==> config.mk <==
export PLATFORM = asap7
export DESIGN_NAME = store_buffer_flat
export DESIGN_NICKNAME = d
export VERILOG_FILES = /design/src/rtl/mem_pkg.sv /design/src/rtl/store_buffer_if.sv /design/src/rtl/store_fifo.sv /design/src/rtl/store_buffer.sv /design/src/flat_wrapper.sv
export SDC_FILE = /design/constraint.sdc
export NUM_CORES = 1
export LEC_CHECK = 0
export BUFFER_PORTS_ARGS = -buffer_cell BUFx2_ASAP7_75t_R
export CAP_MARGIN = 20
export CORE_UTILIZATION = 40
export CORNER = WC
export DETAILED_ROUTE_END_ITERATION = 10
export PLACE_DENSITY_LB_ADDON = 0.3
export RECOVER_POWER = 50
export SETUP_SLACK_MARGIN = 10.0
export SYNTH_ARGS = -nofsm -noshare
export SYNTH_HDL_FRONTEND = slang
export SYNTH_SLANG_ARGS = --single-unit
==> constraint.sdc <==
# times in ps, capacitances in fF
create_clock -name clk -period 860 [get_ports clk]
set_input_delay 86 -clock clk [delete_from_list [all_inputs] [get_ports clk]]
set_output_delay 86 -clock clk [all_outputs]
set_load 1 [all_outputs]
==> src/rtl/mem_pkg.sv <==
// rtl/mem_pkg.sv - shared store-entry type and address constants for the store buffer
package mem_pkg;

   localparam int SB_DEPTH = 4;
   localparam int WORD_MSB = 31;
   localparam int WORD_LSB = 2;

   typedef struct packed {
      logic [31:0] a;
      logic [31:0] wd;
      logic        bytemode;
   } sb_entry_t;

   function automatic logic same_word(input logic [31:0] x, input logic [31:0] y);
      return x[WORD_MSB:WORD_LSB] == y[WORD_MSB:WORD_LSB];
   endfunction

endpackage

==> src/rtl/store_buffer_if.sv <==
// rtl/store_buffer_if.sv - core-side and memory-side signals of the store buffer
interface store_buffer_if;

   logic        cpu_we;
   logic        cpu_re;
   logic        cpu_bytemode;
   logic [31:0] cpu_a;
   logic [31:0] cpu_wd;
   logic [31:0] cpu_rd;
   logic        cpu_stall;
   logic        mem_we;
   logic        mem_bytemode;
   logic [31:0] mem_a;
   logic [31:0] mem_wd;
   logic [31:0] mem_rd;

   modport slave (
      input  cpu_we, cpu_re, cpu_bytemode, cpu_a, cpu_wd, mem_rd,
      output cpu_rd, cpu_stall, mem_we, mem_bytemode, mem_a, mem_wd
   );

   modport master (
      output cpu_we, cpu_re, cpu_bytemode, cpu_a, cpu_wd, mem_rd,
      input  cpu_rd, cpu_stall, mem_we, mem_bytemode, mem_a, mem_wd
   );

endinterface

==> src/rtl/store_fifo.sv <==
// rtl/store_fifo.sv - circular store-entry queue exposing every slot for address compare
module store_fifo
   import mem_pkg::*;
#(
   parameter int DEPTH = SB_DEPTH,
   parameter int CW    = $clog2(DEPTH + 1)
) (
   input  logic             clk,
   input  logic             reset,
   input  logic             push_i,
   input  logic             pop_i,
   input  sb_entry_t        entry_i,
   output sb_entry_t        head_o,
   output sb_entry_t        entries_o [DEPTH],
   output logic [DEPTH-1:0] valid_o,
   output logic             full_o,
   output logic             empty_o,
   output logic [CW-1:0]    count_o
);

   localparam int PW = $clog2(DEPTH);

   sb_entry_t        slot_q [DEPTH];
   logic [PW-1:0]    head_q, head_d;
   logic [PW-1:0]    tail_q, tail_d;
   logic [CW-1:0]    count_q, count_d;
   logic [DEPTH-1:0] valid_q, valid_d;
   logic             empty_q, empty_d;

   always_comb begin
      head_d  = head_q;
      tail_d  = tail_q;
      valid_d = valid_q;
      if (pop_i) begin
         head_d          = head_q + PW'(1);
         valid_d[head_q] = 1'b0;
      end
      if (push_i) begin
         tail_d          = tail_q + PW'(1);
         valid_d[tail_q] = 1'b1;
      end
      count_d = count_q + CW'(push_i) - CW'(pop_i);
      empty_d = (count_d == '0);
   end

   always_ff @(posedge clk) begin
      if (reset) begin
         head_q  <= '0;
         tail_q  <= '0;
         count_q <= '0;
         valid_q <= '0;
         empty_q <= 1'b1;
      end else begin
         head_q  <= head_d;
         tail_q  <= tail_d;
         count_q <= count_d;
         valid_q <= valid_d;
         empty_q <= empty_d;
      end
   end

   // Slot contents need no reset: valid_q gates every use of them.
   always_ff @(posedge clk) begin
      if (push_i) slot_q[tail_q] <= entry_i;
   end

   assign entries_o = slot_q;
   assign head_o    = slot_q[head_q];
   assign valid_o   = valid_q;
   assign count_o   = count_q;
   assign empty_o   = empty_q;
   assign full_o    = (count_q == CW'(DEPTH));

endmodule

==> src/rtl/store_buffer.sv <==
// rtl/store_buffer.sv - posted-write buffer arbitrating the data-memory port between loads and drains
module store_buffer
   import mem_pkg::*;
#(
   parameter int DEPTH = SB_DEPTH,
   parameter int CW    = $clog2(DEPTH + 1)
) (
   input  logic          clk,
   input  logic          reset,
   store_buffer_if.slave bus,
   output logic          empty,
   output logic [CW-1:0] count
);

   sb_entry_t        head_entry;
   sb_entry_t        entries [DEPTH];
   logic [DEPTH-1:0] valid;
   logic             full;
   logic             fifo_empty;
   logic             match_any;
   logic             hit;
   logic             push;
   logic             drain;
   sb_entry_t        new_entry;

   assign new_entry = '{a: bus.cpu_a, wd: bus.cpu_wd, bytemode: bus.cpu_bytemode};

   store_fifo #(.DEPTH(DEPTH), .CW(CW)) u_fifo (
      .clk       (clk),
      .reset     (reset),
      .push_i    (push),
      .pop_i     (drain),
      .entry_i   (new_entry),
      .head_o    (head_entry),
      .entries_o (entries),
      .valid_o   (valid),
      .full_o    (full),
      .empty_o   (fifo_empty),
      .count_o   (count)
   );

   always_comb begin
      match_any = 1'b0;
      for (int i = 0; i < DEPTH; i++) begin
         if (valid[i] && same_word(entries[i].a, bus.cpu_a)) match_any = 1'b1;
      end
   end

   // A simultaneous store wins over the load for hazard purposes, but the load still owns the port.
   assign hit   = bus.cpu_re & ~bus.cpu_we & match_any;
   assign push  = ~reset & bus.cpu_we & ~full;
   assign drain = ~reset & ~fifo_empty & (~bus.cpu_re | hit);

   assign bus.cpu_stall = ~reset & ((bus.cpu_we & full) | hit);
   assign empty         = reset | fifo_empty;

   always_comb begin
      bus.mem_we       = 1'b0;
      bus.mem_a        = bus.cpu_a;
      bus.mem_wd       = bus.cpu_wd;
      bus.mem_bytemode = 1'b0;
      bus.cpu_rd       = bus.mem_rd;
      if (drain) begin
         bus.mem_we       = 1'b1;
         bus.mem_a        = head_entry.a;
         bus.mem_wd       = head_entry.wd;
         bus.mem_bytemode = head_entry.bytemode;
         bus.cpu_rd       = 32'h0;
      end
   end

endmodule

==> src/flat_wrapper.sv <==
// flat-port wrapper written by rule: the top's interface ports become plain ports
module store_buffer_flat import mem_pkg::*;
#(
   parameter int DEPTH = SB_DEPTH,
   parameter int CW    = $clog2(DEPTH + 1)
)
  (clk, reset, empty, count, bus_cpu_we, bus_cpu_re, bus_cpu_bytemode, bus_cpu_a, bus_cpu_wd, bus_mem_rd, bus_cpu_rd, bus_cpu_stall, bus_mem_we, bus_mem_bytemode, bus_mem_a, bus_mem_wd);
  store_buffer_if bus_i ();
  input  logic clk;
  input  logic reset;
  output logic empty;
  output logic [CW-1:0] count;
  input wire logic [$bits(bus_i.cpu_we)-1:0] bus_cpu_we;
  input wire logic [$bits(bus_i.cpu_re)-1:0] bus_cpu_re;
  input wire logic [$bits(bus_i.cpu_bytemode)-1:0] bus_cpu_bytemode;
  input wire logic [$bits(bus_i.cpu_a)-1:0] bus_cpu_a;
  input wire logic [$bits(bus_i.cpu_wd)-1:0] bus_cpu_wd;
  input wire logic [$bits(bus_i.mem_rd)-1:0] bus_mem_rd;
  output wire logic [$bits(bus_i.cpu_rd)-1:0] bus_cpu_rd;
  output wire logic [$bits(bus_i.cpu_stall)-1:0] bus_cpu_stall;
  output wire logic [$bits(bus_i.mem_we)-1:0] bus_mem_we;
  output wire logic [$bits(bus_i.mem_bytemode)-1:0] bus_mem_bytemode;
  output wire logic [$bits(bus_i.mem_a)-1:0] bus_mem_a;
  output wire logic [$bits(bus_i.mem_wd)-1:0] bus_mem_wd;
  assign bus_i.cpu_we = bus_cpu_we;
  assign bus_i.cpu_re = bus_cpu_re;
  assign bus_i.cpu_bytemode = bus_cpu_bytemode;
  assign bus_i.cpu_a = bus_cpu_a;
  assign bus_i.cpu_wd = bus_cpu_wd;
  assign bus_i.mem_rd = bus_mem_rd;
  assign bus_cpu_rd = bus_i.cpu_rd;
  assign bus_cpu_stall = bus_i.cpu_stall;
  assign bus_mem_we = bus_i.mem_we;
  assign bus_mem_bytemode = bus_i.mem_bytemode;
  assign bus_mem_a = bus_i.mem_a;
  assign bus_mem_wd = bus_i.mem_wd;
  store_buffer #(.DEPTH(DEPTH), .CW(CW)) u_core (.clk(clk), .reset(reset), .bus(bus_i), .empty(empty), .count(count));
endmodule
==> summary.md, run 1 <==
| Metric | Value |
|---|---|
| Worst-Margin Slew | `568 ps` |
| CP Launch Type | `flip-flop` |
| R2r endpoint | `u_core.u_fifo.empty_o$_SDFF_PP1_` |
| Initial cell density of the core | `0.404` |
| Crit share post-route | `1.04` |
| Max_slew headroom | `-0.774` |
| Vias in the first global route | `14200` |
| CP Capture Type | `output pin` |
| Worst min path class | `in2reg` |
| Primary FF master, synth | `DFFHQNx1` |
| Final WS setup | `-36.5 ps` |
| GR M4 Demand/Resource | `0.0264` |
| # DRC | `0` |
| # port buffers | `203` |
| Unrepaired setup endpoints after global routing | `true` |
| Sequential-to-total area share from yosys stat | `0.371` |
| Peak ir drop on the vdd network | `1890 uV` |
| HP Start | `bus_cpu_wd[29]` |
| Pin count of the biggest net entering global routing | `106` |
| WHS | `7.53 ps` |
| H-tree levels | `1` |
| Die height | `25.1 um` |
| Kind of critical path | `reg2out` |
| First-pass GRT wire length | `8.04 mm` |
| Endpoints failing hold | `0` |
| WHS Path Cells | `2` |
| Layout filler cell count | `2665` |
| Rows | `85` |
| Core area | `529 um^2` |
| Drt pass-1 iters | `4` |
| M3 Usage GRT | `0.204` |
| Final setup fails | `97` |
| R2R depth | `16` |
| Failing checks | `slew limit, setup timing` |
| Post-Synthesis Cell Area | `214 um^2` |
| Post-layout util | `0.451` |
| Synth Net Count | `1829` |
| Setup_tns | `-2530 ps` |
| Reg2reg start | `u_core.u_fifo.entries_o[250]$_DFFE_PP_` |
| #FFs+latches synth | `272` |
| Tot GR Track Use | `0.100` |
| Root Buffer | `BUFx8` |
| Die area | `631 um^2` |
| Commonest cells post-synth | `272 x DFFHQNx1, 270 x AO21x1, 210 x NOR2x1, 151 x INVx1, 133 x NAND2x1` |
| Grt ovf | `0` |
| ANT cells | `0` |
| M2 Resource Use GR | `0.233` |
| Most used routing layer | `M2` |
| Pwr Total | `1.49 mW` |
| CTS buffer count | `18` |
| MaxCap Viol Count | `0` |
| M4 wire len | `482 um` |
| Avg Inst Size Synth | `0.124 um^2` |
| FMAX | `1120 MHz` |
| DRT antenna net count | `0` |
| Maximum fanout along the worst path | `22` |
| Syn. warnings | `1` |
| Clock Tree Buf Depth | `3` |
| TritonCTS Sinks | `272` |
| M3 wire length | `2.62 mm` |
| TritonCTS clock tree | `built` |
| WHS Endpoint | `u_core.u_fifo.entries_o[225]$_DFFE_PP_` |
| Die width | `25.1 um` |
| Area Overhead vs Synth | `11.6%` |
| Routability cong. | `0.575` |
| Slew Viols, Final | `230` |
| Non-Filler Instances | `2072` |
| Minimum clock period | `897 ps` |
| PwrDens | `6240 nW/um^2` |
| Vias per inst | `7.60` |
| Worst skew pair latency | `125 ps` |
| Share of cells above drive strength 1 | `0.405` |
| Final nets | `1992` |
| Critical Path RT | `774 ps` |
| Static Leakage | `2850 nW` |
| Leading post-synthesis cells by cell area | `DFFHQNx1 37%, AO21x1 11%, NOR2x1 8.6%, OA211x2 7.1%, NAND2x1 5.4%` |
| Post-synth top area share | `0.371` |
| Worst-path clk slew | `21 ps` |
| Reg2reg setup slack | `13 ps` |
| Syn Inst Count | `1727` |
| Top-count cell post-synth | `DFFHQNx1` |
| Wirelength, routed | `5.40 mm` |
| Initial drt markers | `319` |
| IO Count | `204` |
| Wire length on M2 | `2.13 mm` |
| Critical Path AT | `811 ps` |
| Synth unique cells | `33` |
| Outcome | `finished, violations left` |
| Clock skew | `11.1 ps` |
| Dpl hpwl | `3.54 mm` |
| Post-synthesis async set-or-reset flop share | `0` |
| Area leader, netlist | `DFFHQNx1` |
| Vias | `15800` |
| Drt wl/cell | `2.61 um` |
| Cells after DPL | `1992` |
[cell type report]
cell class / count / area (um^2) / area share
Clock buffer: 30 / 6.81 / 0.0285
Sequential cell: 272 / 79.4 / 0.333
Inverter: 152 / 6.72 / 0.0282
Timing Repair Buffer: 293 / 24.1 / 0.101
Clock inverter: 2 / 0.175 / 0.000733
Multi-Input combinational cell: 1153 / 116 / 0.488
Tap cell: 170 / 4.96 / 0.0208
[kinds of logic after synthesis]
kind of cell | after synthesis | synth area share
compound gates | 581 | 0.278
simple gates | 490 | 0.204
fa+ha+maj | 1 | 0.000955
xor+xnor | 81 | 0.0617
buf+inv | 302 | 0.0842
flops | 272 | 0.371
[critical path, stage by stage, from the launching register on]
cell,delay [ps]
DFFHQNx1,83
XNOR2x2,60
OR4x1,57
OR5x1,77
OR5x1,72
OA33x2,69
AO21x1,45
AO21x2,52
INVx4,29
BUFx16f,39
OA21x2,39
AO21x2,23
BUFx3,25
[worst max path at each step]
stage	startpoint	end	slack, ps	cells after the start
4_1_cts	u_core.u_fifo.entries_o[250]$_DFFE_PP_	bus_mem_wd[14]	-35	11
3_3_place_gp	bus_cpu_a[7]	u_core.u_fifo.empty_o$_SDFF_PP1_	22	16
2_1_floorplan	bus_cpu_a[17]	u_core.u_fifo.empty_o$_SDFF_PP1_	13	17
3_5_place_dp	bus_cpu_a[7]	u_core.u_fifo.empty_o$_SDFF_PP1_	19	16
6_report	u_core.u_fifo.entries_o[250]$_DFFE_PP_	bus_mem_a[8]	-37	12
5_1_grt	u_core.u_fifo.entries_o[250]$_DFFE_PP_	bus_mem_a[8]	-54	12
[report_power, final]
group	leakage (nW)	internal (mW)	total [mW]	switching [mW]
Clock	144	0.126	0.232	0.106
Combinational	1860	0.341	0.576	0.233
Sequential	851	0.555	0.681	0.124
[stage by stage]
stage / area [um^2] / setup WS (ps)
2_1_floorplan: 214 / 13.4
3_3_place_gp: 226 / 21.8
3_5_place_dp: 226 / 19.1
4_1_cts: 238 / -35.2
5_1_grt: 239 / -54.0
6_report: 239 / -36.5
[layer usage]
metal	part of all wire	vias to the layer above
M1	-	6051
M2	0.39	8666
M3	0.48	867
M5	0.032	0
M4	0.089	169
M6	0	0
M7	0	-
[flip-flops by register name (all words and copies together) (netlist names)]
signal,cells
u_core.u_fifo.empty_o,1
u_core.u_fifo.valid_o,4
u_core.u_fifo.count_o,3
u_core.u_fifo.tail_q,2
u_core.u_fifo.head_q,2
u_core.u_fifo.entries_o,260
[cell usage in the layout (no fill, tap or decap), drive strengths merged]
| cell | synthesis | final |
|---|---|---|
| AO31 | 1 | 1 |
| AOI21 | 4 | 4 |
| NAND2 | 134 | 134 |
| OR4 | 20 | 20 |
| FA | 1 | 1 |
| AOI221 | 1 | 1 |
| AND4 | 1 | 1 |
| AO22 | 14 | 14 |
| INV | 152 | 154 |
| OR2 | 1 | 1 |
| AND2 | 100 | 100 |
| OA31 | 4 | 4 |
| NOR2 | 210 | 210 |
| BUF | 150 | 323 |
| OR3 | 7 | 7 |
| AO21 | 335 | 335 |
| DFFHQN | 272 | 272 |
| XNOR2 | 81 | 81 |
| OA21 | 69 | 69 |
| AO221 | 5 | 5 |
| OA33 | 2 | 2 |
| AO222 | 1 | 1 |
| AND3 | 5 | 5 |
| OA211 | 130 | 130 |
| OR5 | 12 | 12 |
| OAI22 | 15 | 15 |
[timing repair]
item | in CTS | in global routing
cloned | 4 | 0
gates resized for setup | 42 | 16
setup buffers | 7 | 2
endpoints found under the hold margin | 73 | 16
hold buffers | 28 | 7
setup endpoints to repair | 98 | 99
pin swaps | 2 | 2
Note: power is estimated with default switching activity, not from simulation.
==> run 2, diff against run 1 <==
- SYNTH_HIERARCHICAL: default -> 1
- SYNTH_MINIMUM_KEEP_SIZE: default -> 0
==> run 2 against run 1 <==
  * The flow finishes with violations (slew limit)
  * Clock skew up 2.2 ps
  * Via count up 45%
  * Sequential power down 16%
  * Hold slack better by 12 ps
  * Die area up 26%
  * Critical path type unchanged
  * Largest cell class unchanged
  * Highest routed layer unchanged
==> summary.md, run 2 <==
| Metric | Value |
|---|---|
| Outcome | `finished, violations left` |
| Failing checks | `slew limit` |
| Drt wl/cell | `3.03 um (+16%)` |
| Cells after DPL | `2662 (+34%)` |
| Core area | `676 um^2 (+28%)` |
| Unrepaired setup endpoints after global routing | `true` |
| Wirelength, routed | `8.16 mm (+51%)` |
| Commonest non-fill, non-tap cell in the layout | `INVx1` |
| # DRC | `0 (unchanged)` |
| Worst-Margin Slew | `617 ps (+49.6 ps)` |
| Post-synth top area share | `0.290 (-0.0810)` |
| Vias | `22900 (+45%)` |
| Endpoints failing hold | `0 (unchanged)` |
| CTS buffer count | `17 (-1)` |
| Crit share post-route | `0.981 (-0.0616)` |
| TritonCTS clock tree | `built` |
| CP Capture Type | `output pin` |
| Critical Path AT | `758 ps (-53 ps)` |
| Final nets | `2543 (+28%)` |
| Peak ir drop on the vdd network | `2190 uV (+16%)` |
| Max_slew headroom | `-0.930 (-0.155)` |
| FMAX | `1190 MHz (+6.3%)` |
| DRT antenna net count | `0 (unchanged)` |
| Top-count cell post-synth | `INVx1` |
| Register area | `79.4 um^2 (about the same)` |
| TritonCTS Sinks | `272 (unchanged)` |
| Vias in the first global route | `20300 (+43%)` |
| ANT cells | `0 (unchanged)` |
| Initial cell density of the core | `0.404 (+0.000483)` |
| Die height | `28.1 um (+12%)` |
| IO Count | `204 (unchanged)` |
| Synth unique cells | `35 (+6.1%)` |
| Static Leakage | `3440 nW (+21%)` |
| # port buffers | `203 (unchanged)` |
| M4 wire len | `890 um (+85%)` |
| First-pass GRT wire length | `11.8 mm (+47%)` |
| Die area | `792 um^2 (+26%)` |
| Most frequent cells in the layout | `313 x INVx1, 276 x AO21x1, 269 x DFFHQNx1` |
| Critical Path RT | `774 ps (about the same)` |
| Post-synthesis async set-or-reset flop share | `0 (unchanged)` |
| Sequential-to-total area share from yosys stat | `0.290 (-0.0810)` |
| CP max stage delay | `85 ps (+2 ps)` |
| H-tree levels | `1 (unchanged)` |
| Routability cong. | `0.639 (+11%)` |
| Hold-fix buffers at CTS | `0 (-100%)` |
| Max layer used | `M5` |
| Die width | `28.1 um (+12%)` |
| Area Overhead vs Synth | `4.39%` |
| Area leader, netlist | `DFFHQNx1` |
| Wire length on M2 | `2.99 mm (+40%)` |
| Syn. warnings | `34 (+33)` |
| Share of cells above drive strength 1 | `0.327 (-0.0780)` |
| Max reg flops | `260 (unchanged)` |
| Avg Inst Size Synth | `0.114 um^2 (-8.0%)` |
| Worst min path class | `in2reg` |
| Clock skew | `13.3 ps (+2.21 ps)` |
| Non-Filler Instances | `2691 (+30%)` |
| Rows | `96 (+13%)` |
| Minimum clock period | `844 ps (-52.9 ps)` |
| Kind of critical path | `reg2out` |
| Root Buffer | `BUFx8` |
| Commonest cells post-synth | `317 x INVx1, 277 x AO21x1, 272 x DFFHQNx1, 200 x OA21x2, 195 x AND3x1` |
| Worst-path clk slew | `23 ps (+2 ps)` |
| Critical-path cell list | `INVx1 -> XOR2x2 -> OR4x1 -> OR5x1 -> OR5x1 -> OA21x2 -> BUFx16f -> AND4x1 -> OR4x1 -> BUFx2` |
| Tot GR Track Use | `0.118 (+0.0177)` |
| Primary FF master, synth | `DFFHQNx1` |
| Syn Inst Count | `2401 (+39%)` |
| MaxCap Viol Count | `0 (unchanged)` |
| Dpl hpwl | `5.06 mm (+43%)` |
| Vias per inst | `8.51 (+12%)` |
| Final setup fails | `0 (-100%)` |
| Multi-input logic area | `157 um^2 (+35%)` |
| Worst skew pair latency | `125 ps (about the same)` |
| Pin count of the biggest net entering global routing | `98 (-7.5%)` |
| Layout filler cell count | `3485 (+31%)` |
| Grt ovf | `0 (unchanged)` |
| #FFs+latches synth | `272 (unchanged)` |
| CP Launch Type | `flip-flop` |
| PwrDens | `4810 nW/um^2 (-23%)` |
| Drt pass-1 iters | `4 (unchanged)` |
| Max stage delay cell, worst path | `DFFHQNx1` |
| Slew Viols, Final | `370 (+61%)` |
| Setup_tns | `0 ps (+2530 ps)` |
| M3 wire length | `3.95 mm (+51%)` |
| Maximum fanout along the worst path | `64 (+190%)` |
| Post-Synthesis Cell Area | `273 um^2 (+28%)` |
| Leading post-synthesis cells by cell area | `DFFHQNx1 29%, AO21x1 8.9%, OA21x2 7.5%, AND3x1 6.2%, OR4x1 5.9%` |
| Clock Tree Buf Depth | `3 (unchanged)` |
| Synth Net Count | `2503 (+37%)` |
| Initial drt markers | `536 (+68%)` |
==> run 2: cell types whose count changed after synthesis, sizes merged, moves of 42 or more <==
cell,before,now
XNOR2,81,4
NOR2,210,71
OA21,69,200
OR3,7,72
AO22,14,56
AND4,1,129
NAND2,134,70
AND3,5,196
XOR2,0,69
BUF,150,246
INV,152,319
OA211,130,65
OR4,20,157
==> run 2: kinds of logic (layout without fill, tap and decap cells) <==
| kind of cell | count (synthesis) | in the layout | share of synthesized area |
|---|---|---|---|
| flip-flops | 272 | 272 | 0.290 |
| XOR/XNOR | 73 | 73 | 0.0428 |
| buffers and inverters | 565 | 614 | 0.135 |
| AO/OA/AOI/OAI | 688 | 688 | 0.258 |
| AND/OR/NAND/NOR | 802 | 802 | 0.274 |
| adder cells (fa/ha/maj) | 1 | 1 | 0.000747 |
==> run 2: cell type report <==
cell class                      instances  area share
Sequential cell                       272       0.278
Tap cell                              241      0.0246
Timing Repair Buffer                  267      0.0727
Clock buffer                           27      0.0227
Clock inverter                          1     0.00143
Multi-Input combinational cell       1564       0.551
Inverter                              319      0.0495
==> run 2: final timing paths <==
check,from,to,slack [ps],cells past startpoint
hold reg to reg,u_core/u_fifo/entries_o[224]$_DFFE_PP_,u_core/u_fifo/entries_o[224]$_DFFE_PP_,97,2
setup reg to reg,u_core/u_fifo/tail_q[1]$_SDFFE_PP0P_,u_core/u_fifo/entries_o[172]$_DFFE_PP_,18,3
hold / removal,reset,u_core/u_fifo/tail_q[0]$_SDFFE_PP0P_,20,2
setup / recovery,u_core/u_fifo/entries_o[129]$_DFFE_PP_,bus_mem_wd[1],16,10
==> run 2: timing repair <==
action                                  in CTS  in global routing
cloned                                       0                  0
setup buffers                                0                  1
resized for setup                            6                  6
endpoints found under the setup margin      64                 64
pin swaps                                    0                  1
==> run 2: per-stage QoR <==
step           hold slack [ps]  power [mW]  setup slack [ps]  area, um^2   util
6_report                  19.7        1.37              16.4         285  0.422
5_1_grt                   17.0        1.41              6.61         285  0.422
4_1_cts                   17.0        1.36              10.5         285  0.422
3_5_place_dp              96.2        1.14              45.2         278  0.412
3_3_place_gp              96.3        1.14              49.4         278  0.412
2_1_floorplan             94.4        1.05              12.1         273      -
==> run 2: critical path, delay by kind of cell, from the launching register on <==
family / cells / cell delay (ps)
xor gates and xnor gates: 1 / 50
DFF: 1 / 85
AOI/OAI and AO/OA: 1 / 51
and+or+nand+nor: 5 / 317
buffers and inverters: 3 / 115
==> run 2: metal layers <==
metal	GRT usage	vias to the layer above
M1	-	8423
M2	0.275	12400
M3	0.244	1842
M4	0.0260	240
M5	0.0269	0
M6	0	0
M7	0	-
==> run 2: power by group <==
group          switching (mW)  internal (mW)
clock                   0.107          0.122
sequential             0.0648          0.506
combinational           0.281          0.289
total                   0.453          0.916
==> run 3, diff against run 2 <==
- clock period: 860 -> 1028 ps (I/O delays scaled with it)
==> run 3 against run 2 <==
  * The flow finishes with violations (capacitance limit, slew limit)
  * Clock power is 17% lower
  * Worst setup slack better by 28 ps
  * Clock skew is 0.49 ps lower
  * Largest power group is now registers
  * Non-clock buffer count is 25 lower
  * Largest cell class unchanged
  * Global-route usage is 0.30 points lower
  * Combinational power is 17% lower
  * Flip-flop and latch count stayed put
  * Wire length is 2.7% lower
  * Sequential share of layout area is 0.26 points higher
  * First-iteration DRC count is 0.56% higher
  * Cell area is 0.88% lower
==> summary.md, run 3 (synthesis gave the netlist of run 2 again) <==
| Metric | Value |
|---|---|
| Crit share post-route | `0.957` |
| Endpoints failing hold | `0 (unchanged)` |
| Pwr Total | `1.14 mW (-17%)` |
| CP max stage delay | `140 ps (+55 ps)` |
| FMAX | `1020 MHz` |
| Pin count of the biggest net entering global routing | `109 (+11%)` |
| Die height | `28.1 um (unchanged)` |
| Critical Path RT | `925 ps (+151 ps)` |
| Reg2reg setup slack | `162 ps (+144 ps)` |
| IO Count | `204 (unchanged)` |
| Commonest non-fill, non-tap cell in the layout | `INVx1` |
| Initial cell density of the core | `0.404 (unchanged)` |
| H-tree levels | `1 (unchanged)` |
| Worst-path clk slew | `25 ps (about the same)` |
| # Post-CTS Setup Buffers | `0 (unchanged)` |
| Worst skew pair latency | `127 ps (+2 ps)` |
| Non-Filler Instances | `2668 (-0.85%)` |
| Die width | `28.1 um (unchanged)` |
| Max_slew headroom | `-1.70 (-0.767)` |
| Worst-Margin Slew | `863 ps (+246 ps)` |
| CP Launch Type | `flip-flop` |
| Drt pass-1 iters | `4 (unchanged)` |
| # port buffers | `203 (unchanged)` |
| Wirelength, routed | `7.94 mm (-2.7%)` |
| Worst min path class | `in2reg` |
| Rows | `96 (unchanged)` |
| Minimum clock period | `984 ps` |
| TritonCTS clock tree | `built` |
| Drt wl/cell | `2.98 um (-1.8%)` |
| Outcome | `finished, violations left` |
| Buf/Inv on CP | `3 (unchanged)` |
| First-pass GRT wire length | `11.6 mm (-1.8%)` |
| Initial drt markers | `539 (+0.56%)` |
| Root Buffer | `BUFx8` |
| DRT antenna net count | `0 (unchanged)` |
| Vias per inst | `8.42 (-1.0%)` |
| Clock skew | `12.8 ps (-0.488 ps)` |
| Max reg flops | `260 (unchanged)` |
| Grt ovf | `0 (unchanged)` |
| Clock Tree Buf Depth | `3 (unchanged)` |
| Largest delay contributor family on the critical path | `simple AND/OR/NAND/NOR gates` |
| Kind of critical path | `reg2out` |
| Max stage delay cell, worst path | `OAI21x1` |
| CTS buffer count | `17 (unchanged)` |
| Final nets | `2518 (-0.98%)` |
| CP Capture Type | `output pin` |
| Critical Path AT | `881 ps (+123 ps)` |
| # DRC | `0 (unchanged)` |
| Area Overhead vs Synth | `3.47%` |
| Peak ir drop on the vdd network | `2020 uV (-7.9%)` |
| Die area | `792 um^2 (unchanged)` |
| Unrepaired setup endpoints after global routing | `false` |
| MaxCap Viol Count | `1 (+1)` |
| Vias | `22500 (-1.9%)` |
| Final setup fails | `0 (unchanged)` |
| Post-CTS sizing | `0 (-6)` |
| Hold-fix buffers at CTS | `0 (unchanged)` |
| Dpl hpwl | `5.01 mm (-1.1%)` |
| Maximum fanout along the worst path | `19 (-70%)` |
| Static Leakage | `3390 nW (-1.3%)` |
| Failing checks | `capacitance limit, slew limit` |
| Slew Viols, Final | `257 (-31%)` |
| Vias in the first global route | `20100 (-0.74%)` |
| Critical-path cell list | `INVx1 -> XOR2x2 -> OR4x1 -> OR5x1 -> OR5x1 -> OAI21x1 -> BUFx2 -> OA21x2 -> OR4x1 -> BUFx2` |
| Cells after DPL | `2638 (-0.90%)` |
| TritonCTS Sinks | `272 (unchanged)` |
| PwrDens | `4040 nW/um^2 (-16%)` |
| ANT cells | `0 (unchanged)` |
| Core area | `676 um^2 (unchanged)` |
| Share of cells above drive strength 1 | `0.320 (-0.00720)` |
| Most frequent cells in the layout | `314 x INVx1, 277 x AO21x1, 268 x DFFHQNx1` |
| Setup_tns | `0 ps (unchanged)` |
| Routability cong. | `0.632 (-1.1%)` |
| Tot GR Track Use | `0.115 (-0.00305)` |
==> run 3: cell count changes in the layout (fill, tap and decap cells not counted), moves of 2 or more <==
cell / delta
BUFx2: -25
BUFx16f: -2
BUFx4f: -3
BUFx3: +3
INVx3: +2
==> run 3: through the flow <==
| step | setup slack, ps | util | area, um^2 | hold WS, ps |
|---|---|---|---|---|
| after CTS | 55.6 | 0.419 | 283 | 32.6 |
| after global routing | 26.6 | 0.418 | 283 | 32.2 |
| after floorplan | 131 | - | 273 | 94.4 |
| after detailed placement | 132 | 0.409 | 276 | 96.5 |
| final | 44.2 | 0.418 | 283 | 35.9 |
| after global placement | 135 | 0.409 | 276 | 96.2 |
==> run 3: layer usage <==
metal / track usage / routed length [um] / vias up
M1: - / - / 8375
M2: 0.266 / 2980 / 12300
M3: 0.240 / 3900 / 1564
M4: 0.0271 / 788 / 229
M5: 0.0224 / 272 / 0
M6: 0 / 0 / 0
M7: 0 / 0 / -
==> run 3: area by class of cell <==
class                           count  area [um^2]
Clock buffer                       25         6.08
Inverter                          319         14.1
Multi-Input combinational cell   1564          157
Sequential cell                   272         79.4
Clock inverter                      5        0.685
Timing Repair Buffer              242         18.5
Tap cell                          241         7.03
Fill cell                        3499          393
==> run 3: path summary, 6_finish.rpt <==
path,from,endpoint,cells after the start
hold reg to reg,u_core/u_fifo/entries_o[217]$_DFFE_PP_,u_core/u_fifo/entries_o[217]$_DFFE_PP_,2
setup reg to reg,u_core/u_fifo/count_o[1]$_SDFF_PP0_,u_core/u_fifo/entries_o[235]$_DFFE_PP_,5
setup / recovery,u_core/u_fifo/entries_o[244]$_DFFE_PP_,bus_mem_a[4],10
hold / removal,reset,u_core/u_fifo/tail_q[1]$_SDFFE_PP0P_,2
==> run 3: report_power, final <==
group	internal [mW]	switching [mW]	total [mW]
registers	0.423	0.0551	0.479
clock network	0.0976	0.0917	0.189
logic	0.240	0.232	0.475
